$ cat src/rtl/pipeline_hazard_controller_if.sv
// Purpose: bundles the hazard inputs and the STALL/CLEAR outputs between the
//   five-stage pipeline and its central hazard controller.
// Latency: wires only. Backpressure: none; STALL lines are the pipeline's own hold.
// Ports: decode rs1/rs2, execute rd/write-enable/load code, branch taken, memory
//   access, cache ready lines (pipeline -> controller); five STALLs and two CLEARs
//   (controller -> pipeline). Statistics counters exist only with HAZARD_STATS_EN.
// modport master: the controller; modport slave: the pipeline.
interface pipeline_hazard_controller_if;
  logic [4:0]  DEC_RS1_ADDRESS;
  logic [4:0]  DEC_RS2_ADDRESS;
  logic [4:0]  EX_RD_ADDRESS;
  logic        EX_RD_WRITE_ENABLE;
  logic [2:0]  EX_DATA_CACHE_LOAD;
  logic        BRANCH_TAKEN;
  logic        MEM_ACCESS;
  logic        DATA_CACHE_READY;
  logic        INS_CACHE_READY;
  logic        STALL_PROGRAME_COUNTER_STAGE;
  logic        STALL_INSTRUCTION_FETCH_STAGE;
  logic        CLEAR_INSTRUCTION_FETCH_STAGE;
  logic        STALL_DECODING_STAGE;
  logic        CLEAR_DECODING_STAGE;
  logic        STALL_EXECUTION_STAGE;
  logic        STALL_MEMORY_STAGE;
`ifdef HAZARD_STATS_EN
  logic [31:0] STALL_CYCLE_COUNT;
  logic [31:0] FLUSH_COUNT;
`endif

  modport master (
    input  DEC_RS1_ADDRESS, DEC_RS2_ADDRESS, EX_RD_ADDRESS, EX_RD_WRITE_ENABLE,
           EX_DATA_CACHE_LOAD, BRANCH_TAKEN, MEM_ACCESS, DATA_CACHE_READY,
           INS_CACHE_READY,
`ifdef HAZARD_STATS_EN
    output STALL_CYCLE_COUNT, FLUSH_COUNT,
`endif
    output STALL_PROGRAME_COUNTER_STAGE, STALL_INSTRUCTION_FETCH_STAGE,
           CLEAR_INSTRUCTION_FETCH_STAGE, STALL_DECODING_STAGE,
           CLEAR_DECODING_STAGE, STALL_EXECUTION_STAGE, STALL_MEMORY_STAGE
  );

  modport slave (
    output DEC_RS1_ADDRESS, DEC_RS2_ADDRESS, EX_RD_ADDRESS, EX_RD_WRITE_ENABLE,
           EX_DATA_CACHE_LOAD, BRANCH_TAKEN, MEM_ACCESS, DATA_CACHE_READY,
           INS_CACHE_READY,
`ifdef HAZARD_STATS_EN
    input  STALL_CYCLE_COUNT, FLUSH_COUNT,
`endif
    input  STALL_PROGRAME_COUNTER_STAGE, STALL_INSTRUCTION_FETCH_STAGE,
           CLEAR_INSTRUCTION_FETCH_STAGE, STALL_DECODING_STAGE,
           CLEAR_DECODING_STAGE, STALL_EXECUTION_STAGE, STALL_MEMORY_STAGE
  );
endinterface

$ cat src/rtl/pipeline_hazard_controller.sv
// Purpose: central stall/flush scheduler resolving load-use, branch and cache-miss hazards.
// Latency: outputs are combinational from state, bubble counter and current inputs (0 cycles).
// Backpressure: a data miss holds all five stages until DATA_CACHE_READY; i-miss holds PC.
// Ports: CLK, RST (async, active-high) plus the master side of pipeline_hazard_controller_if.
// Optional: define HAZARD_STATS_EN to add STALL_CYCLE_COUNT and FLUSH_COUNT (saturating).
module pipeline_hazard_controller #(
  parameter int unsigned LOAD_USE_BUBBLES = 1,
  parameter logic        HIGH             = 1'b1,
  parameter logic        LOW              = 1'b0
) (
  input  logic                                CLK,
  input  logic                                RST,
  pipeline_hazard_controller_if.master        hz
);

  typedef enum logic [1:0] {ST_RUN, ST_LOAD_BUBBLE, ST_DATA_WAIT} state_e;

  localparam logic [1:0] CNT_LOAD = 2'(LOAD_USE_BUBBLES - 1);

  state_e     state_q, state_d, ret_q, ret_d, eval_state;
  logic [1:0] cnt_q, cnt_d;

  logic lu, dm, im;
  logic stall_pc, stall_if, clear_if, stall_dec, clear_dec, stall_ex, stall_mem;
  logic flush;

  assign lu = (hz.EX_DATA_CACHE_LOAD != 3'b000) && hz.EX_RD_WRITE_ENABLE &&
              (hz.EX_RD_ADDRESS != 5'd0) &&
              ((hz.EX_RD_ADDRESS == hz.DEC_RS1_ADDRESS) ||
               (hz.EX_RD_ADDRESS == hz.DEC_RS2_ADDRESS));
  assign dm = hz.MEM_ACCESS && !hz.DATA_CACHE_READY;
  assign im = !hz.INS_CACHE_READY;

  always_comb begin
    state_d    = state_q;
    ret_d      = ret_q;
    cnt_d      = cnt_q;
    stall_pc   = 1'b0;
    stall_if   = 1'b0;
    clear_if   = 1'b0;
    stall_dec  = 1'b0;
    clear_dec  = 1'b0;
    stall_ex   = 1'b0;
    stall_mem  = 1'b0;
    flush      = 1'b0;
    eval_state = state_q;

    // In the ready cycle the wait dissolves and the return state runs as if
    // it had been current all along, so a resumed bubble sequence loses no cycle.
    if (state_q == ST_DATA_WAIT) begin
      if (hz.DATA_CACHE_READY) begin
        eval_state = ret_q;
      end else begin
        {stall_pc, stall_if, stall_dec, stall_ex, stall_mem} = 5'b11111;
      end
    end

    case (eval_state)
      ST_RUN: begin
        state_d = ST_RUN;
        if (dm) begin
          {stall_pc, stall_if, stall_dec, stall_ex, stall_mem} = 5'b11111;
          state_d = ST_DATA_WAIT;
          ret_d   = ST_RUN;
        end else if (hz.BRANCH_TAKEN) begin
          clear_if  = 1'b1;
          clear_dec = 1'b1;
          flush     = 1'b1;
        end else if (lu) begin
          stall_pc  = 1'b1;
          stall_if  = 1'b1;
          clear_dec = 1'b1;
          cnt_d     = CNT_LOAD;
          if (CNT_LOAD != 2'd0) state_d = ST_LOAD_BUBBLE;
        end else if (im) begin
          stall_pc = 1'b1;
          clear_if = 1'b1;
        end
      end
      ST_LOAD_BUBBLE: begin
        state_d = ST_LOAD_BUBBLE;
        if (dm) begin
          // Counter frozen so the remaining bubbles resume after the miss.
          {stall_pc, stall_if, stall_dec, stall_ex, stall_mem} = 5'b11111;
          state_d = ST_DATA_WAIT;
          ret_d   = ST_LOAD_BUBBLE;
        end else if (hz.BRANCH_TAKEN) begin
          clear_if  = 1'b1;
          clear_dec = 1'b1;
          flush     = 1'b1;
          cnt_d     = 2'd0;
          state_d   = ST_RUN;
        end else begin
          stall_pc  = 1'b1;
          stall_if  = 1'b1;
          clear_dec = 1'b1;
          if (cnt_q != 2'd0) cnt_d = cnt_q - 2'd1;
          if (cnt_q <= 2'd1) state_d = ST_RUN;
        end
      end
      default: ;  // data wait, cache not ready: full stall set above
    endcase
  end

  always_ff @(posedge CLK or posedge RST) begin
    if (RST) begin
      state_q <= ST_RUN;
      ret_q   <= ST_RUN;
      cnt_q   <= 2'd0;
    end else begin
      state_q <= state_d;
      ret_q   <= ret_d;
      cnt_q   <= cnt_d;
    end
  end

  // While in reset the pipeline is held flushed: CLEARs high, STALLs low.
  assign hz.STALL_PROGRAME_COUNTER_STAGE  = (!RST && stall_pc)  ? HIGH : LOW;
  assign hz.STALL_INSTRUCTION_FETCH_STAGE = (!RST && stall_if)  ? HIGH : LOW;
  assign hz.STALL_DECODING_STAGE          = (!RST && stall_dec) ? HIGH : LOW;
  assign hz.STALL_EXECUTION_STAGE         = (!RST && stall_ex)  ? HIGH : LOW;
  assign hz.STALL_MEMORY_STAGE            = (!RST && stall_mem) ? HIGH : LOW;
  assign hz.CLEAR_INSTRUCTION_FETCH_STAGE = (RST || clear_if)   ? HIGH : LOW;
  assign hz.CLEAR_DECODING_STAGE          = (RST || clear_dec)  ? HIGH : LOW;

`ifdef HAZARD_STATS_EN
  logic [31:0] stall_cnt_q, flush_cnt_q;

  always_ff @(posedge CLK or posedge RST) begin
    if (RST) begin
      stall_cnt_q <= 32'd0;
      flush_cnt_q <= 32'd0;
    end else begin
      if (stall_pc && (stall_cnt_q != 32'hFFFF_FFFF)) stall_cnt_q <= stall_cnt_q + 32'd1;
      if (flush && (flush_cnt_q != 32'hFFFF_FFFF))    flush_cnt_q <= flush_cnt_q + 32'd1;
    end
  end

  assign hz.STALL_CYCLE_COUNT = stall_cnt_q;
  assign hz.FLUSH_COUNT       = flush_cnt_q;
`endif

endmodule

$ cat src/flat_wrapper.sv
// flat-port wrapper written by rule: the top's interface ports become plain ports
module pipeline_hazard_controller_flat 
#(
  parameter int unsigned LOAD_USE_BUBBLES = 1,
  parameter logic        HIGH             = 1'b1,
  parameter logic        LOW              = 1'b0
)
  (CLK, RST, hz_DEC_RS1_ADDRESS, hz_DEC_RS2_ADDRESS, hz_EX_RD_ADDRESS, hz_EX_RD_WRITE_ENABLE, hz_EX_DATA_CACHE_LOAD, hz_BRANCH_TAKEN, hz_MEM_ACCESS, hz_DATA_CACHE_READY, hz_INS_CACHE_READY, hz_STALL_PROGRAME_COUNTER_STAGE, hz_STALL_INSTRUCTION_FETCH_STAGE, hz_CLEAR_INSTRUCTION_FETCH_STAGE, hz_STALL_DECODING_STAGE, hz_CLEAR_DECODING_STAGE, hz_STALL_EXECUTION_STAGE, hz_STALL_MEMORY_STAGE);
  pipeline_hazard_controller_if hz_i ();
  input  logic CLK;
  input  logic RST;
  input wire logic [$bits(hz_i.DEC_RS1_ADDRESS)-1:0] hz_DEC_RS1_ADDRESS;
  input wire logic [$bits(hz_i.DEC_RS2_ADDRESS)-1:0] hz_DEC_RS2_ADDRESS;
  input wire logic [$bits(hz_i.EX_RD_ADDRESS)-1:0] hz_EX_RD_ADDRESS;
  input wire logic [$bits(hz_i.EX_RD_WRITE_ENABLE)-1:0] hz_EX_RD_WRITE_ENABLE;
  input wire logic [$bits(hz_i.EX_DATA_CACHE_LOAD)-1:0] hz_EX_DATA_CACHE_LOAD;
  input wire logic [$bits(hz_i.BRANCH_TAKEN)-1:0] hz_BRANCH_TAKEN;
  input wire logic [$bits(hz_i.MEM_ACCESS)-1:0] hz_MEM_ACCESS;
  input wire logic [$bits(hz_i.DATA_CACHE_READY)-1:0] hz_DATA_CACHE_READY;
  input wire logic [$bits(hz_i.INS_CACHE_READY)-1:0] hz_INS_CACHE_READY;
  output wire logic [$bits(hz_i.STALL_PROGRAME_COUNTER_STAGE)-1:0] hz_STALL_PROGRAME_COUNTER_STAGE;
  output wire logic [$bits(hz_i.STALL_INSTRUCTION_FETCH_STAGE)-1:0] hz_STALL_INSTRUCTION_FETCH_STAGE;
  output wire logic [$bits(hz_i.CLEAR_INSTRUCTION_FETCH_STAGE)-1:0] hz_CLEAR_INSTRUCTION_FETCH_STAGE;
  output wire logic [$bits(hz_i.STALL_DECODING_STAGE)-1:0] hz_STALL_DECODING_STAGE;
  output wire logic [$bits(hz_i.CLEAR_DECODING_STAGE)-1:0] hz_CLEAR_DECODING_STAGE;
  output wire logic [$bits(hz_i.STALL_EXECUTION_STAGE)-1:0] hz_STALL_EXECUTION_STAGE;
  output wire logic [$bits(hz_i.STALL_MEMORY_STAGE)-1:0] hz_STALL_MEMORY_STAGE;
  assign hz_i.DEC_RS1_ADDRESS = hz_DEC_RS1_ADDRESS;
  assign hz_i.DEC_RS2_ADDRESS = hz_DEC_RS2_ADDRESS;
  assign hz_i.EX_RD_ADDRESS = hz_EX_RD_ADDRESS;
  assign hz_i.EX_RD_WRITE_ENABLE = hz_EX_RD_WRITE_ENABLE;
  assign hz_i.EX_DATA_CACHE_LOAD = hz_EX_DATA_CACHE_LOAD;
  assign hz_i.BRANCH_TAKEN = hz_BRANCH_TAKEN;
  assign hz_i.MEM_ACCESS = hz_MEM_ACCESS;
  assign hz_i.DATA_CACHE_READY = hz_DATA_CACHE_READY;
  assign hz_i.INS_CACHE_READY = hz_INS_CACHE_READY;
  assign hz_STALL_PROGRAME_COUNTER_STAGE = hz_i.STALL_PROGRAME_COUNTER_STAGE;
  assign hz_STALL_INSTRUCTION_FETCH_STAGE = hz_i.STALL_INSTRUCTION_FETCH_STAGE;
  assign hz_CLEAR_INSTRUCTION_FETCH_STAGE = hz_i.CLEAR_INSTRUCTION_FETCH_STAGE;
  assign hz_STALL_DECODING_STAGE = hz_i.STALL_DECODING_STAGE;
  assign hz_CLEAR_DECODING_STAGE = hz_i.CLEAR_DECODING_STAGE;
  assign hz_STALL_EXECUTION_STAGE = hz_i.STALL_EXECUTION_STAGE;
  assign hz_STALL_MEMORY_STAGE = hz_i.STALL_MEMORY_STAGE;
  pipeline_hazard_controller #(.LOAD_USE_BUBBLES(LOAD_USE_BUBBLES), .HIGH(HIGH), .LOW(LOW)) u_core (.CLK(CLK), .RST(RST), .hz(hz_i));
endmodule
$ cat config.mk
export PLATFORM = ihp-sg13g2
export DESIGN_NAME = pipeline_hazard_controller_flat
export DESIGN_NICKNAME = d
export VERILOG_FILES = /design/src/rtl/pipeline_hazard_controller_if.sv /design/src/rtl/pipeline_hazard_controller.sv /design/src/flat_wrapper.sv
export SDC_FILE = /design/constraint.sdc
export NUM_CORES = 1
export LEC_CHECK = 0
export BUFFER_PORTS_ARGS = -buffer_cell sg13g2_buf_2
export CELL_PAD_IN_SITES_DETAIL_PLACEMENT = 1
export CELL_PAD_IN_SITES_GLOBAL_PLACEMENT = 1
export CORE_AREA = 18 18 81 84
export DETAILED_ROUTE_END_ITERATION = 12
export DIE_AREA = 0 0 99 102
export PLACE_DENSITY_LB_ADDON = 0.12
export SYNTH_ARGS = -nofsm -noshare
export SYNTH_HDL_FRONTEND = slang
export SYNTH_SLANG_ARGS = --single-unit
$ cat constraint.sdc
create_clock -name CLK -period 1.7 [get_ports CLK]
set_input_delay 0.34 -clock CLK [delete_from_list [all_inputs] [get_ports CLK]]
set_output_delay 0.34 -clock CLK [all_outputs]
set_load 0.05 [all_outputs]
$ cat ihp-sg13g2_excerpts/config.mk
# Some lines of ihp-sg13g2/config.mk
# The design's config.mk overrides what is set with ?=.
export DONT_USE_CELLS += \
sg13g2_lgcp_1 \
sg13g2_sighold \
sg13g2_slgcp_1 \
sg13g2_dfrbp_2
export MIN_ROUTING_LAYER    ?= Metal2
export MAX_ROUTING_LAYER    ?= Metal5
$ cat ihp-sg13g2_excerpts/tech.lef
# Some lines of ihp-sg13g2/lef/sg13g2_tech.lef
LAYER Metal1
  TYPE ROUTING ;
  DIRECTION HORIZONTAL ;
  PITCH 0.42 ;
  WIDTH 0.16 ;
END Metal1
LAYER Metal2
  TYPE ROUTING ;
  DIRECTION VERTICAL ;
  PITCH 0.48 ;
  WIDTH 0.20 ;
END Metal2
LAYER Metal3
  TYPE ROUTING ;
  DIRECTION HORIZONTAL ;
  PITCH 0.42 ;
  WIDTH 0.20 ;
END Metal3
LAYER Metal4
  TYPE ROUTING ;
  DIRECTION VERTICAL ;
  PITCH 0.48 ;
  WIDTH 0.20 ;
END Metal4
LAYER Metal5
  TYPE ROUTING ;
  DIRECTION HORIZONTAL ;
  PITCH 0.42 ;
  WIDTH 0.20 ;
END Metal5
# Some lines of ihp-sg13g2/lef/sg13g2_stdcell.lef
SITE CoreSite
  CLASS CORE ;
  SIZE 0.48 BY 3.78 ;
END CoreSite
$ cat ihp-sg13g2_excerpts/setRC.tcl
# Some lines of ihp-sg13g2/setRC.tcl
# kohm/um and pF/um, for estimates until the routed wires are extracted.
set_layer_rc -layer Metal2 -resistance 2.53519E-03 -capacitance 1.69121E-04
set_layer_rc -layer Metal3 -resistance 1.54329E-03 -capacitance 1.82832E-04
set_layer_rc -layer Metal4 -resistance 6.31424E-04 -capacitance 1.66454E-04
set_layer_rc -layer Metal5 -resistance 6.84051E-04 -capacitance 8.57431E-05
set_wire_rc -signal -resistance 2.07259E-03 -capacitance 1.73072E-04
set_wire_rc -clock -resistance 2.48603E-03 -capacitance 1.44812E-04
$ cat ihp-sg13g2_excerpts/cells.lib
/* An excerpt, not the whole library; the values are those that the flow read. It holds, for a
   selection of cell families, the type with the most instances after synthesis (run 1). Some cells
   of the worst setup path after layout (run 1) are included. Some of that path's arcs have their
   delay table, in full. Of an arc's conditions, only those that set its delay on the path are kept.
   The other tables are samples, cut to their first index points. Other cells, attributes and tables
   are omitted. */
/* ihp-sg13g2/lib/sg13g2_stdcell_typ_1p20V_25C.lib */
library (sg13g2_stdcell_typ_1p20V_25C) {
  delay_model : table_lookup;
  capacitive_load_unit (1,pf);
  leakage_power_unit : "1pW";
  time_unit : "1ns";
  voltage_unit : "1V";
  nom_temperature : 25;
  nom_voltage : 1.2;
  operating_conditions (sg13g2_stdcell_typ_1p20V_25C) {
    process : 1;
    temperature : 25;
    voltage : 1.2;
  }
  power_lut_template (POWER_7x7ds1) {
    variable_1 : input_transition_time;
    variable_2 : total_output_net_capacitance;
  }
  lu_table_template (TIMING_DELAY_7x7ds1) {
    variable_1 : input_net_transition;
    variable_2 : total_output_net_capacitance;
  }
  cell (sg13g2_a21o_1) {
    area : 12.7008;
    pin (X) {
      direction : "output";
      function : "((A1*A2)+B1)";
      timing () {
        related_pin : "A2";
        timing_sense : positive_unate;
        timing_type : combinational;
        when : "!B1";
        cell_rise (TIMING_DELAY_7x7ds1) {
          index_1 ("0.0186, 0.0966, 0.174, 0.3294, 0.6408, 1.263, 2.5074");
          index_2 ("0.001, 0.0234, 0.039, 0.0648, 0.108, 0.18, 0.3");
          values ( \
            "0.0846909, 0.155278, 0.199183, 0.271057, 0.390935, 0.59023, 0.922085", \
            "0.117911, 0.188922, 0.232824, 0.304773, 0.424575, 0.62442, 0.95584", \
            "0.142171, 0.214277, 0.258252, 0.330322, 0.450171, 0.649512, 0.981379", \
            "0.17877, 0.252846, 0.296815, 0.3688, 0.488619, 0.687889, 1.01985", \
            "0.232075, 0.311295, 0.355585, 0.427341, 0.546953, 0.74658, 1.07855", \
            "0.304253, 0.394796, 0.439326, 0.510855, 0.629981, 0.829792, 1.16153", \
            "0.400099, 0.509819, 0.556676, 0.629451, 0.749362, 0.949057, 1.28164" \
          );
        }
      }
    }
    pin (A1) {
      direction : "input";
      capacitance : 0.00271758;
    }
    pin (A2) {
      direction : "input";
      capacitance : 0.00280734;
    }
    pin (B1) {
      direction : "input";
      capacitance : 0.00263163;
    }
  }
  cell (sg13g2_a21oi_1) {
    area : 9.072;
    cell_leakage_power : 114.477;
    pin (Y) {
      direction : "output";
      function : "!((A1*A2)+B1)";
    }
    pin (A1) {
      direction : "input";
      capacitance : 0.00301392;
    }
    pin (A2) {
      direction : "input";
      capacitance : 0.00304949;
    }
    pin (B1) {
      direction : "input";
      capacitance : 0.00287829;
    }
  }
  cell (sg13g2_buf_1) {
    area : 7.2576;
    pin (X) {
      direction : "output";
      function : "A";
      timing () {
        related_pin : "A";
        timing_sense : positive_unate;
        timing_type : combinational;
        cell_fall (TIMING_DELAY_7x7ds1) {
          index_1 ("0.0186, 0.0966, 0.174, 0.3294, 0.6408, 1.263, 2.5074");
          index_2 ("0.001, 0.0234, 0.039, 0.0648, 0.108, 0.18, 0.3");
          values ( \
            "0.0526983, 0.107891, 0.142774, 0.200168, 0.296146, 0.455843, 0.722237", \
            "0.0854813, 0.142136, 0.177085, 0.234525, 0.330515, 0.491617, 0.756459", \
            "0.105421, 0.163464, 0.198522, 0.256115, 0.352066, 0.511884, 0.778005", \
            "0.132725, 0.194589, 0.229552, 0.287209, 0.383192, 0.54323, 0.809102", \
            "0.16867, 0.237272, 0.27227, 0.32979, 0.425438, 0.585066, 0.851331", \
            "0.212305, 0.292907, 0.329177, 0.387075, 0.482603, 0.641712, 0.908017", \
            "0.262584, 0.362418, 0.402889, 0.463657, 0.559591, 0.719389, 0.985341" \
          );
        }
      }
    }
    pin (A) {
      direction : "input";
      capacitance : 0.00226339;
    }
  }
  cell (sg13g2_inv_1) {
    area : 5.4432;
    cell_leakage_power : 63.0032;
    pin (Y) {
      direction : "output";
      function : "!(A)";
    }
    pin (A) {
      direction : "input";
      capacitance : 0.00286745;
    }
  }
  cell (sg13g2_nor2_1) {
    area : 7.2576;
    cell_leakage_power : 82.9235;
    pin (Y) {
      direction : "output";
      function : "!(A+B)";
    }
    pin (A) {
      direction : "input";
      capacitance : 0.00304068;
    }
    pin (B) {
      direction : "input";
      capacitance : 0.00291906;
    }
  }
  cell (sg13g2_o21ai_1) {
    area : 9.072;
    cell_leakage_power : 126.64;
    pin (Y) {
      direction : "output";
      function : "!((A1+A2)*B1)";
      timing () {
        related_pin : "A1";
        timing_sense : negative_unate;
        timing_type : combinational;
        cell_rise (TIMING_DELAY_7x7ds1) {
          index_1 ("0.0186, 0.0966, 0.174, 0.3294, 0.6408, 1.263, 2.5074");
          index_2 ("0.001, 0.0234, 0.039, 0.0648, 0.108, 0.18, 0.3");
          values ( \
            "0.0668415, 0.223627, 0.330984, 0.508018, 0.804765, 1.29807, 2.12143", \
            "0.0953483, 0.256032, 0.363672, 0.540956, 0.837477, 1.33134, 2.15476", \
            "0.113884, 0.283765, 0.391799, 0.569293, 0.86581, 1.36012, 2.18272", \
            "0.14018, 0.334521, 0.447091, 0.626565, 0.923634, 1.41808, 2.24234", \
            "0.177062, 0.419033, 0.545726, 0.737104, 1.04045, 1.5361, 2.35958", \
            "0.230108, 0.545586, 0.69841, 0.92049, 1.25197, 1.76604, 2.59242", \
            "0.311662, 0.729801, 0.929623, 1.20332, 1.59581, 2.17108, 3.04503" \
          );
        }
      }
    }
    pin (A1) {
      direction : "input";
      capacitance : 0.00337155;
    }
    pin (A2) {
      direction : "input";
      capacitance : 0.0033406;
    }
    pin (B1) {
      direction : "input";
      capacitance : 0.00320963;
    }
  }
  cell (sg13g2_xor2_1) {
    area : 14.5152;
    cell_leakage_power : 184.817;
    pin (X) {
      direction : "output";
      function : "(A^B)";
      internal_power () {
        related_pin : "B";
        rise_power (POWER_7x7ds1) {
          index_1 ("0.0186, 0.0966");
          index_2 ("0.001, 0.0234, 0.039");
          values ( \
            "0.00742155, 0.00698425, 0.00675817", \
            "0.00669373, 0.00663575, 0.00648968" \
          );
        }
      }
    }
    pin (A) {
      direction : "input";
      capacitance : 0.00574527;
    }
    pin (B) {
      direction : "input";
      capacitance : 0.00513561;
    }
  }
}
After elaboration in Yosys (flattened, before gate mapping) --
Index checks and enable logic that the tools add are counted.
Word-level totals: bits in registers 6, output and inout port bits 7, logic and storage cells 85
Operators by class: $add $sub $neg 1, $lt $le $gt $ge 1, eq/ne operators 11, multiplexer cells 49, reductions and logical operators 20
Operator list (count):
- $mux W1 | 29
- $mux W2 | 13
- $pmux W2 S2 | 3
- $eq A5 B5 Y1 | 2
- $pmux W1 S2 | 4
- $logic_and A1 B1 Y1 | 7
- $ne A2 B1 Y1 const B | 3
- $ne A2 B2 Y1 const B | 3
- $reduce_and A6 Y1 | 1
- $reduce_bool A5 Y1 | 1
- $reduce_bool A2 Y1 | 2
- $logic_or A1 B1 Y1 | 3
- $ne A3 B2 Y1 const B | 1
- $reduce_and A3 Y1 | 1
- $reduce_bool A3 Y1 | 1
- $eq A2 B1 Y1 const B | 1
- $eq A2 B2 Y1 const B | 1
- $le A2 B1 Y1 const B | 1
- $logic_not A1 Y1 | 2
- $logic_not A2 Y1 | 1
- $reduce_or A2 Y1 | 1
- $sub A2 B1 Y2 const B | 1

Logic depth before layout (Yosys ltp) --
Gate-level depths: netlist (run 1).
word-level depth 10, depth in mapped cells 5, depth with buffers taken out 5

Least setup slack after synthesis (run 1) --
OpenSTA, ideal clock, no wires.
kind input to output, from input port hz_EX_RD_ADDRESS[1], to output port hz_STALL_PROGRAME_COUNTER_STAGE, data arrival time 1.367 ns, data required time 1.360 ns, path slack -0.007 ns, cell stages on the path 5, buffers on the path 0, cell sequence xor2_1 nor3_1 a22oi_1 or2_2 a221oi_1
Between the ends: longest elaborated chain between the ends 9, elaborated cells between the ends (all ways) 12
Ends and longest elaborated chain:
- from (decl) | line flat_wrapper.sv:14 | input wire logic [$bits(hz_i.EX_RD_ADDRESS)-1:0] hz_EX_RD_ADDRESS;
- $eq A5 B5 Y1, or another cell as far along | line pipeline_hazard_controller.sv:29 | ((hz.EX_RD_ADDRESS == hz.DEC_RS1_ADDRESS) ||
- $logic_or A1 B1 Y1 / $logic_and A1 B1 Y1 (equally long branches) | line pipeline_hazard_controller.sv:29, pipeline_hazard_controller.sv:27
- $logic_and A1 B1 Y1 (*) | line pipeline_hazard_controller.sv:28 | (hz.EX_RD_ADDRESS != 5'd0) &&
- $mux W1 (*) | line pipeline_hazard_controller.sv:69 | end else if (lu) begin
- $mux W1 (*) | line pipeline_hazard_controller.sv:65 | end else if (hz.BRANCH_TAKEN) begin
- $mux W1 (*) | line pipeline_hazard_controller.sv:61 | if (dm) begin
- $pmux W1 S2 (*) | line pipeline_hazard_controller.sv:58 | case (eval_state)
- $logic_and A1 B1 Y1 (*) | line pipeline_hazard_controller.sv:118 | assign hz.STALL_PROGRAME_COUNTER_STAGE = (!RST && stall_pc) ? HIGH : LOW;
- $mux W1 (*) | line pipeline_hazard_controller.sv:118
- to (decl) | line flat_wrapper.sv:21 | output wire logic [$bits(hz_i.STALL_PROGRAME_COUNTER_STAGE)-1:0] hz_STALL_PROGRAME_COUNTER_STAGE;
Every way passes the cells marked *; elsewhere a longest branch is shown, timed or not.

Worst setup path in the final report (run 1) --
from input port hz_EX_RD_ADDRESS[1], to output port hz_CLEAR_DECODING_STAGE
Between the ends: longest elaborated chain between the ends 9, elaborated cells between the ends (all ways) 12
Ends and longest elaborated chain:
- $eq A5 B5 Y1, or another cell as far along | line pipeline_hazard_controller.sv:29
- $logic_or A1 B1 Y1 / $logic_and A1 B1 Y1 (equally long branches) | line pipeline_hazard_controller.sv:29, pipeline_hazard_controller.sv:27
- $logic_and A1 B1 Y1 (*) | line pipeline_hazard_controller.sv:28
- $mux W1 (*) | line pipeline_hazard_controller.sv:69
- $mux W1 (*) | line pipeline_hazard_controller.sv:65
- $mux W1 (*) | line pipeline_hazard_controller.sv:61
- $pmux W1 S2 (*) | line pipeline_hazard_controller.sv:58
- $logic_or A1 B1 Y1 (*) | line pipeline_hazard_controller.sv:124 | assign hz.CLEAR_DECODING_STAGE = (RST || clear_dec) ? HIGH : LOW;
- $mux W1 (*) | line pipeline_hazard_controller.sv:124
- to (decl) | line flat_wrapper.sv:25 | output wire logic [$bits(hz_i.CLEAR_DECODING_STAGE)-1:0] hz_CLEAR_DECODING_STAGE;
Marked as above.

Cells and area after synthesis (run 1), for the excerpt's cell types --
Instances and area:
- xor2_1 | count 10, area 145.2 um2
- a21oi_1 | count 8, area 72.6 um2
- o21ai_1 | count 6, area 54.4 um2
- nor2_1 | count 6, area 43.5 um2
- inv_1 | count 6, area 32.7 um2
- buf_1 | count 3, area 21.8 um2
- a21o_1 | count 2, area 25.4 um2
- types not in the excerpt (13) | count 37, area 566.0 um2
- all cells | count 78, area 961.5 um2

Worst setup path after layout (run 1), arc by arc --
Extracted parasitics: loads include the wires, and delays are computed at the effective capacitance, not at the whole load.
Launch: kind input to output, arrival at the input port 0.3400 ns
Arc by arc:
- buf_2 | timing arc A->X, edges fall->fall, input wire delay 0.0000 ns, input transition 0.0001 ns, load capacitance 0.0159 pF, cell delay 0.0723 ns
- xor2_1 | timing arc A->X, edges fall->fall, input wire delay 0.0001 ns, input transition 0.0357 ns, load capacitance 0.0045 pF, cell delay 0.1037 ns
- nor3_1 | timing arc A->Y, edges fall->rise, input wire delay 0.0000 ns, input transition 0.0480 ns, load capacitance 0.0035 pF, cell delay 0.1085 ns
- a22oi_1 | timing arc A1->Y, edges rise->fall, input wire delay 0.0000 ns, input transition 0.0869 ns, load capacitance 0.0162 pF, cell delay 0.1430 ns
- buf_1 | timing arc A->X, edges fall->fall, input wire delay 0.0001 ns, input transition 0.1204 ns, load capacitance 0.0087 pF, cell delay 0.1112 ns
- o21ai_1 | timing arc A1->Y, edges fall->rise, input wire delay 0.0001 ns, input transition 0.0384 ns, load capacitance 0.0033 pF, cell delay 0.0906 ns
- a21o_1 | timing arc A2->X, edges rise->rise, input wire delay 0.0000 ns, input transition 0.0795 ns, load capacitance 0.0047 pF, cell delay 0.1223 ns
- buf_2 | timing arc A->X, edges rise->rise, input wire delay 0.0001 ns, input transition 0.0364 ns, load capacitance 0.0526 pF, cell delay 0.1426 ns
At the end point: data arrival time 1.2354 ns, data required time 1.3600 ns, path slack 0.1246 ns

==> results.py, run 1 <==
metrics = {
    "run_status": {
        "status": "finished clean",
    },
    "layout": {
        "antenna_cells": 0,
        "fin_nets": 138,
        "mostFrequentLayoutCells": "34 x buf_2, 10 x xor2_1, 8 x a21oi_1",
        "multi_input_area_um2": 662.3,
        "final-seq-area_um2": 244.9,
        "drive_above_1_share_pct": 32.14,
        "fillers": 323,
        "final_common_cell": "buf_2",
        "syn_to_final_growth_pct": 31.89,
    },
    "placement": {
        "dp_hpwl_mm": 2.197,
        "post-place-ws_ps": 111.8,
        "numPortBuffers": 31,
        "gp_congestion": 0.4967,
    },
    "clocking": {
        "cts_tree": "built",
        "cts_root_buf": "buf_2",
        "cts.clk_slew.worst_paths_ps": 40,
        "clock_latency_ps": 140,
        "cts_resized": 0,
        "cts_setup_buffers": 0,
        "ctsHoldBuffers": 0,
        "cts.sinks": 5,
        "h-tree-depth": 1,
        "cts_buffers": 3,
        "cts_buffer_depth": 2,
    },
    "drt": {
        "drc_errors": 0,
        "drtAntennaViolNets": 0,
        "via_per_inst": 5.241,
        "post_drt_wl_per_cell_um": 22.59,
        "routed_wl_mm": 2.530,
        "drt_iter0_drc": 21,
        "vias": 587,
        "first_pass_iters": 3,
    },
    "sta": {
        "fin_crit_sh_pct": 92.67,
        "hold_violations": 0,
        "finalSetupViolations": 0,
        "drv_slew": 0,
        "rsz0062_at_grt": "false",
        "drv_fanout": 0,
        "setup_slack_ps": 124.6,
        "fin_skew_ps": 0.8766,
        "relSlewSlack_pct": 89.57,
        "worst_pin_slew_ps": 261.5,
        "min_period_ps": 1575,
        "clock.fmax_mhz": 634.7,
        "fin_setup_tns_ps": 0,
    },
    "job": {
        "drv_cap": 0,
    },
    "worst_setup_path": {
        "cp_top_family": "compound AO/OA/AOI/OAI gates",
        "cp_num_buf_inv": 3,
        "slowest_stage": "a22oi_1",
        "slowest_delay_ps": 140,
        "cp_num_cells": 8,
        "cp.required_ps": 1360,
        "crit_path_start_kind": "primary input",
        "critical_path_class": "in2out",
        "r2r_cells": 5,
        "critPathMostFrequentCell": "buf_2",
        "cp.arrival_ps": 1240,
        "reg2reg_slack_ps": 530,
        "worstPathMaxFanout": 4,
        "path_cells": "buf_2 -> xor2_1 -> nor3_1 -> a22oi_1 -> buf_1 -> o21ai_1 -> a21o_1 -> buf_2",
        "end_kind": "output port",
    },
    "power_and_ir_drop": {
        "intPower_uw": 250.6,
        "p_comb_share_pct": 30.2,
        "swShare_pct": 27.10,
        "pwr_density_cell_mw_per_mm2": 271.2,
        "power.leakage_uw": 0.1641,
        "p_seq_share_pct": 50.9,
        "power.total_uw": 344.0,
        "switchingPower_uw": 93.23,
        "pwr-share-clk_pct": 18.9,
        "peakVddDrop_mv": 0.4009,
    },
    "global_route": {
        "antenna_found_initial": 0,
        "overflow": 0,
        "grt_usage_pct": 3.598,
        "grt_pass1_vias": 684,
        "grt_start_max_net_pins": 9,
        "grt_pass1_wl_mm": 4.003,
    },
    "synthesis": {
        "yosys_warnings": 1,
        "ys_seq_area_share_pct": 25.47,
        "synth_cells": 78,
        "synth_top_area_share_pct": 25.47,
        "yosysTopAreaCell": "dfrbpq_1",
        "synth.avg_cell_area_um2": 12.33,
        "synth.distinct_cells": 20,
        "syn_nets": 103,
        "synthesis.area_um2": 961.6,
        "netlist_top_cells_area": "dfrbpq_1 25%, xor2_1 15%, a21oi_1 7.5%",
        "ys_ff_latch": 5,
    },
    "floorplan": {
        "pin_count": 32,
        "dieArea_mm2": 0.01010,
        "n_tap_cell": 0,
        "rows": 17,
        "die_w_um": 99,
        "start_util_pct": 23.98,
        "core-area_mm2": 0.004010,
        "dieHeight_um": 102,
    },
    "min_path": {
        "hold_depth": 2,
        "hold_path.class": "reg2reg",
    },
}
## logic make-up (layout without fill, tap and decap cells)
| logic type | count (synthesis) | count (layout) | share of synthesized area (%) |
|---|---|---|---|
| compound gates | 21 | 21 | 22.25 |
| buf+inv | 9 | 43 | 5.661 |
| mux | 1 | 1 | 1.887 |
| flops | 5 | 5 | 25.47 |
| simple gates | 32 | 32 | 29.63 |
| xor+xnor | 10 | 10 | 15.10 |
## synthesized netlist by cell type, drive strengths merged
library cell	instances
nor4	2
and2	4
nand2b	4
inv	6
or3	1
a21o	2
a221oi	2
o21ai	6
nor2	6
nor2b	4
a22oi	3
buf	3
a21oi	8
mux2	1
or2	1
xor2	10
dfrbpq	5
nand2	4
nand4	1
nor3	5
## power by group through the flow
stage	logic, uW	registers, uW	clock network, uW
2_1_floorplan	62.5	176	0
3_3_place_gp	104	177	0
3_5_place_dp	105	177	0
4_1_cts	105	175	66.1
5_1_grt	115	176	71.9
6_report	104	175	65.2
## tightest hold or removal path: cells and delay by family, from the launching register on
family	cells	cell delay, ps
DFF	1	170
AOI/OAI and AO/OA	1	40
buffers and inverters	1	60
## cell type report
cell class,instances,share of cell area [%]
flip-flops and latches,5,19.31
inverters,6,2.575
clock buffers,3,2.146
clock inverters,1,0.4292
multi-input cells,64,52.22
repair buffers,33,23.32
## state kept, by name, summed over array words and instances, names as in the netlist
signal,cells
u_core.cnt_q,2
u_core.state_q,2
u_core.ret_q,1
## through the flow
| step | hold slack, ps | utilization [%] | instance area (um^2) | cells |
|---|---|---|---|---|
| after global routing | 340.9 | 31.63 | 1268 | 112 |
| after floorplan | 261.1 | - | 961.6 | 78 |
| after detailed placement | 289.8 | 30.81 | 1236 | 108 |
| final | 300.6 | 31.63 | 1268 | 112 |
| after CTS | 298.9 | 31.63 | 1268 | 112 |
| after global placement | 285.1 | 30.81 | 1236 | 108 |
## path summary, 6_finish.rpt
kind,startpoint,to
worst max-delay path,hz_EX_RD_ADDRESS[1],hz_CLEAR_DECODING_STAGE
worst min-delay path,u_core.cnt_q[1],u_core.cnt_q[1]
worst max register to register,u_core.state_q[0],u_core.cnt_q[0]
worst min register to register,u_core.cnt_q[1],u_core.cnt_q[1]
max in group asynchronous,RST,u_core.ret_q[0]
min in group asynchronous,RST,u_core.cnt_q[1]
## layer usage
| layer | part of all wire, % | vias up | GRT usage [%] | wire, um |
|---|---|---|---|---|
| Metal5 | 0 | - | 0 | 0 |
| Metal1 | - | 339 | - | - |
| Metal3 | 42 | 2 | 5.909 | 1068 |
| Metal4 | 0.20 | 0 | 0 | 5 |
| Metal2 | 58 | 246 | 8.745 | 1456 |
No activity file was read; power rests on OpenSTA's default activity.
==> run 2, diff against run 1 <==
- REMOVE_ABC_BUFFERS: unset -> 1
==> results.py, run 2 (synthesis gave the netlist of run 1 again) <==
metrics = {
    "global_route": {
        "grt_start_max_net_pins": 9,
        "grt_use_metal2_pct": 9.450,
        "grt_usage_pct": 3.859,
        "grt_pass1_vias": 673,
        "metal4_usage_pct": 0,
        "overflow": 0,
        "grtUsagemetal3_pct": 6.280,
        "antenna_found_initial": 0,
        "grt_pass1_wl_mm": 4.190,
        "busiest_layer": "Metal2",
    },
    "worst_setup_path": {
        "end_kind": "output port",
        "crit_path_start_kind": "primary input",
        "worstPathMaxFanout": 4,
        "cp.arrival_ps": 1240,
        "critical_path_class": "in2out",
        "cp.required_ps": 1360,
    },
    "sta": {
        "fin_crit_sh_pct": 92.80,
        "relSlewSlack_pct": 91.20,
        "clock.fmax_mhz": 633.9,
        "min_period_ps": 1578,
        "setup_slack_ps": 122.4,
        "rsz0062_at_grt": "false",
        "hold_violations": 0,
        "finalSetupViolations": 0,
        "drv_fanout": 0,
        "fin_skew_ps": 1.324,
        "drv_slew": 0,
        "worst_pin_slew_ps": 220.6,
    },
    "power_and_ir_drop": {
        "power.leakage_uw": 0.1629,
        "power.total_uw": 348.2,
        "pwr_density_cell_mw_per_mm2": 270.3,
        "peakVddDrop_mv": 0.8909,
    },
    "min_path": {
        "hold_path.class": "reg2reg",
    },
    "floorplan": {
        "dieHeight_um": 102,
        "rows": 17,
        "pin_count": 32,
        "start_util_pct": 23.98,
        "die_w_um": 99,
        "n_tap_cell": 0,
        "core-area_mm2": 0.004010,
        "dieArea_mm2": 0.01010,
    },
    "layout": {
        "fin_nets": 139,
        "multi_input_area_um2": 669.5,
        "syn_to_final_growth_pct": 33.96,
        "drive_above_1_share_pct": 32.74,
        "reg_top3": "u_core.cnt_q: 2 flops, u_core.state_q: 2 flops, u_core.ret_q: 1 flops",
        "antenna_cells": 0,
        "mostFrequentLayoutCells": "33 x buf_2, 10 x xor2_1, 8 x a21oi_1",
        "fillers": 326,
        "final_common_cell": "buf_2",
        "utilization_pct": 32.13,
        "final_cell_area_mm2": 0.001288,
        "final-seq-area_um2": 244.9,
        "final_cells": 113,
    },
    "drt": {
        "post_drt_wl_per_cell_um": 23.41,
        "routed_wl_mm": 2.645,
        "via_per_inst": 5.425,
        "wl_metal3_mm": 1.168,
        "drc_errors": 0,
        "vias": 613,
        "drtAntennaViolNets": 0,
        "first_pass_iters": 3,
        "routed-wl-metal4_um": 5,
        "drt_iter0_drc": 7,
        "drt-metal2-wl_mm": 1.472,
    },
    "placement": {
        "dp.cells": 108,
        "dp_hpwl_mm": 2.272,
        "place_area_mm2": 0.001236,
        "post-place-ws_ps": 97.64,
        "gp_congestion": 0.5161,
        "numPortBuffers": 31,
    },
    "clocking": {
        "cts.clk_slew.worst_paths_ps": 40,
        "cts_root_buf": "buf_2",
        "h-tree-depth": 1,
        "clock_latency_ps": 140,
        "cts_buffer_depth": 2,
        "cts_tree": "built",
        "cts_buffers": 3,
        "cts.sinks": 5,
    },
    "job": {
        "drv_cap": 0,
    },
    "run_status": {
        "status": "finished clean",
    },
}
run 2: cell types whose count changed in the layout (fill, tap and decap cells not counted), sizes merged:
cell  previous run  this run
buf             36        37
run 2: path summary, 6_finish.rpt:
path	from	end	cells past startpoint	slack, ps
min in group asynchronous	RST	u_core.cnt_q[1]	2	550
setup reg to reg	u_core.state_q[0]	u_core.cnt_q[0]	5	540
max in group asynchronous	RST	u_core.ret_q[0]	2	1130
hold / removal	u_core.cnt_q[1]	u_core.cnt_q[1]	2	290
setup / recovery	hz_EX_RD_ADDRESS[4]	hz_STALL_PROGRAME_COUNTER_STAGE	7	120
hold reg to reg	u_core.cnt_q[1]	u_core.cnt_q[1]	2	290
run 2: metal layers:
metal   vias up  part of all wire (%)
Metal3        2                    44
Metal1      341                     -
Metal5        -                     0
Metal4        0                  0.19
Metal2      270                    56
run 2: worst max-delay path, stage by stage:
cell and delay, ps:
buf_2 70, xor2_1 100, nor3_1 120, a22oi_1 130, or2_2 160, a221oi_1 130
buf_2 180
run 2: metrics by stage:
step                      TNS (ps)  hold WS (ps)
after floorplan              -1279         261.1
after global placement           0         274.7
after detailed placement         0         281.7
after CTS                        0         293.3
after global routing             0         326.6
final                            0         290.8
run 2: layout make-up:
class / instances / share of cell area [%]
inverter: 6 / 2.535
clock inverter: 1 / 0.4225
timing repair buffer: 34 / 23.94
sequential: 5 / 19.01
multi-input combinational: 64 / 51.97
clock buffer: 3 / 2.113
run 2: timing repair:
action                                  4_1_cts  5_1_grt
gates resized for setup                       0        2
hold buffers                                  0        0
setup buffers                                 0        1
endpoints found under the setup margin        0        2
run 2: report_power, final:
group / total [uW] / switching (uW) / internal (uW)
Sequential: 175 / 2.90 / 172
Clock: 66.7 / 30.2 / 36.4
Combinational: 107 / 63.0 / 44.0
==> run 3, diff against run 2 <==
- GPL_TIMING_DRIVEN: unset -> 0
- clock period: 1.7 -> 2 ns (I/O delays scaled with it)
==> results.py, run 3 (synthesis gave the netlist of run 1 again) <==
metrics = {
    "worst_setup_path": {
        "path_cells": "buf_2 -> xor2_1 -> nor3_1 -> a22oi_1 -> or2_2 -> a221oi_1 -> buf_2",
        "slowest_delay_ps": 180,
        "crit_path_start_kind": "primary input",
        "cp.arrival_ps": 1350,
        "slowest_stage": "buf_2",
        "worstPathMaxFanout": 5,
        "r2r_cells": 5,
        "end_kind": "output port",
        "critical_path_class": "in2out",
        "critPathMostFrequentCell": "buf_2",
        "cp.required_ps": 1600,
    },
    "clocking": {
        "cts_setup_buffers": 0,
        "cts_buffer_depth": 2,
        "ctsHoldBuffers": 0,
        "cts_tree": "built",
        "cts_buffers": 3,
        "cts_root_buf": "buf_2",
        "cts.sinks": 5,
        "clock_latency_ps": 140,
        "cts.clk_slew.worst_paths_ps": 30,
        "h-tree-depth": 1,
        "cts_resized": 0,
    },
    "global_route": {
        "antenna_found_initial": 0,
        "grt_usage_pct": 3.588,
        "grt_start_max_net_pins": 9,
        "grt_pass1_wl_mm": 4.046,
        "grt_pass1_vias": 706,
        "overflow": 0,
    },
    "drt": {
        "post_drt_wl_per_cell_um": 22.29,
        "vias": 585,
        "via_per_inst": 5.270,
        "drc_errors": 0,
        "first_pass_iters": 4,
        "drtAntennaViolNets": 0,
        "routed-wl-metal4_um": 0,
        "wl_metal3_mm": 1.093,
        "routed_wl_mm": 2.474,
        "drt-metal2-wl_mm": 1.381,
        "drt_iter0_drc": 19,
    },
    "sta": {
        "relSlewSlack_pct": 91.27,
        "clock.fmax_mhz": 571.2,
        "worst_pin_slew_ps": 218.8,
        "fin_skew_ps": 1.821,
        "drv_slew": 0,
        "rsz0062_at_grt": "false",
        "min_period_ps": 1751,
        "drv_fanout": 0,
        "hold_violations": 0,
        "whs_ps": 299.7,
        "finalSetupViolations": 0,
        "fin_crit_sh_pct": 87.54,
    },
    "layout": {
        "antenna_cells": 0,
        "final_cell_area_mm2": 0.001261,
        "reg_top3": "u_core.cnt_q: 2 flops, u_core.state_q: 2 flops, u_core.ret_q: 1 flops",
        "final_common_cell": "buf_2",
        "syn_to_final_growth_pct": 31.13,
        "fin_nets": 137,
        "drive_above_1_share_pct": 32.43,
        "multi_input_area_um2": 662.3,
        "final-seq-area_um2": 244.9,
        "mostFrequentLayoutCells": "34 x buf_2, 10 x xor2_1, 8 x a21oi_1",
        "fillers": 330,
    },
    "power_and_ir_drop": {
        "pwr_density_cell_mw_per_mm2": 231.2,
        "power.leakage_uw": 0.1628,
        "peakVddDrop_mv": 0.3745,
    },
    "min_path": {
        "hold_depth": 2,
        "hold_path.class": "reg2reg",
    },
    "floorplan": {
        "rows": 17,
        "core-area_mm2": 0.004010,
        "die_w_um": 99,
        "dieArea_mm2": 0.01010,
        "pin_count": 32,
        "start_util_pct": 23.98,
        "dieHeight_um": 102,
        "n_tap_cell": 0,
    },
    "job": {
        "drv_cap": 0,
    },
    "run_status": {
        "status": "finished clean",
    },
    "placement": {
        "dp_hpwl_mm": 2.162,
        "gp_congestion": 0.5106,
        "numPortBuffers": 31,
        "place_area_mm2": 0.001228,
    },
}
run 3: cell types whose count changed in the layout (fill, tap and decap cells not counted):
cell    change
nor3_2      -1
buf_1       -2
buf_2       +1
buf_4       -1
nor3_1      +1
run 3: routing by layer:
metal   GRT usage (%)  vias to the layer above  share of wire, %
Metal1              -                      337                 -
Metal2          8.698                      248                56
Metal3          5.909                        0                44
Metal4              0                        0                 0
Metal5              0                        -                 0
run 3: path summary, 6_finish.rpt:
kind,from,end,slack [ps]
min,u_core.cnt_q[1],u_core.cnt_q[1],300
min in group asynchronous,RST,u_core.state_q[0],610
max,hz_EX_RD_ADDRESS[1],hz_STALL_PROGRAME_COUNTER_STAGE,250
max reg2reg,u_core.state_q[0],u_core.cnt_q[0],830
max in group asynchronous,RST,u_core.cnt_q[1],1370
min reg2reg,u_core.cnt_q[1],u_core.cnt_q[1],300
run 3: final cells by class:
| class | instances | share of cell area [%] |
|---|---|---|
| Multi-Input combinational cell | 64 | 52.52 |
| Timing Repair Buffer | 32 | 22.88 |
| Clock inverter | 1 | 0.4317 |
| Inverter | 6 | 2.590 |
| Sequential cell | 5 | 19.42 |
| Clock buffer | 3 | 2.158 |
run 3: worst max-delay path: cells and delay by family:
kind                   cells  cell delay [ps]
AO/OA/AOI/OAI              2              310
AND/OR/NAND/NOR            2              290
buffers and inverters      2              250
XOR/XNOR                   1              100
run 3: power breakdown:
part,total (uW),switching (uW),internal [uW]
Clock,55.2,24.1,30.9
Combinational,87.3,51.6,35.7
Sequential,149,3.07,146
run 3: metrics by stage:
step | instances | worst slack, ps | setup TNS [ps] | utilization, % | power, uW
finish | 111 | 249.2 | 0 | 31.45 | 291.6
global route | 111 | 149.7 | 0 | 31.45 | 307.3
CTS | 111 | 214.1 | 0 | 31.45 | 294.2
detailed placement | 107 | 214.3 | 0 | 30.63 | 238.3
global placement | 106 | 224.2 | 0 | 30.45 | 237.7
floorplan | 75 | -217.8 | -653.5 | - | 200.3
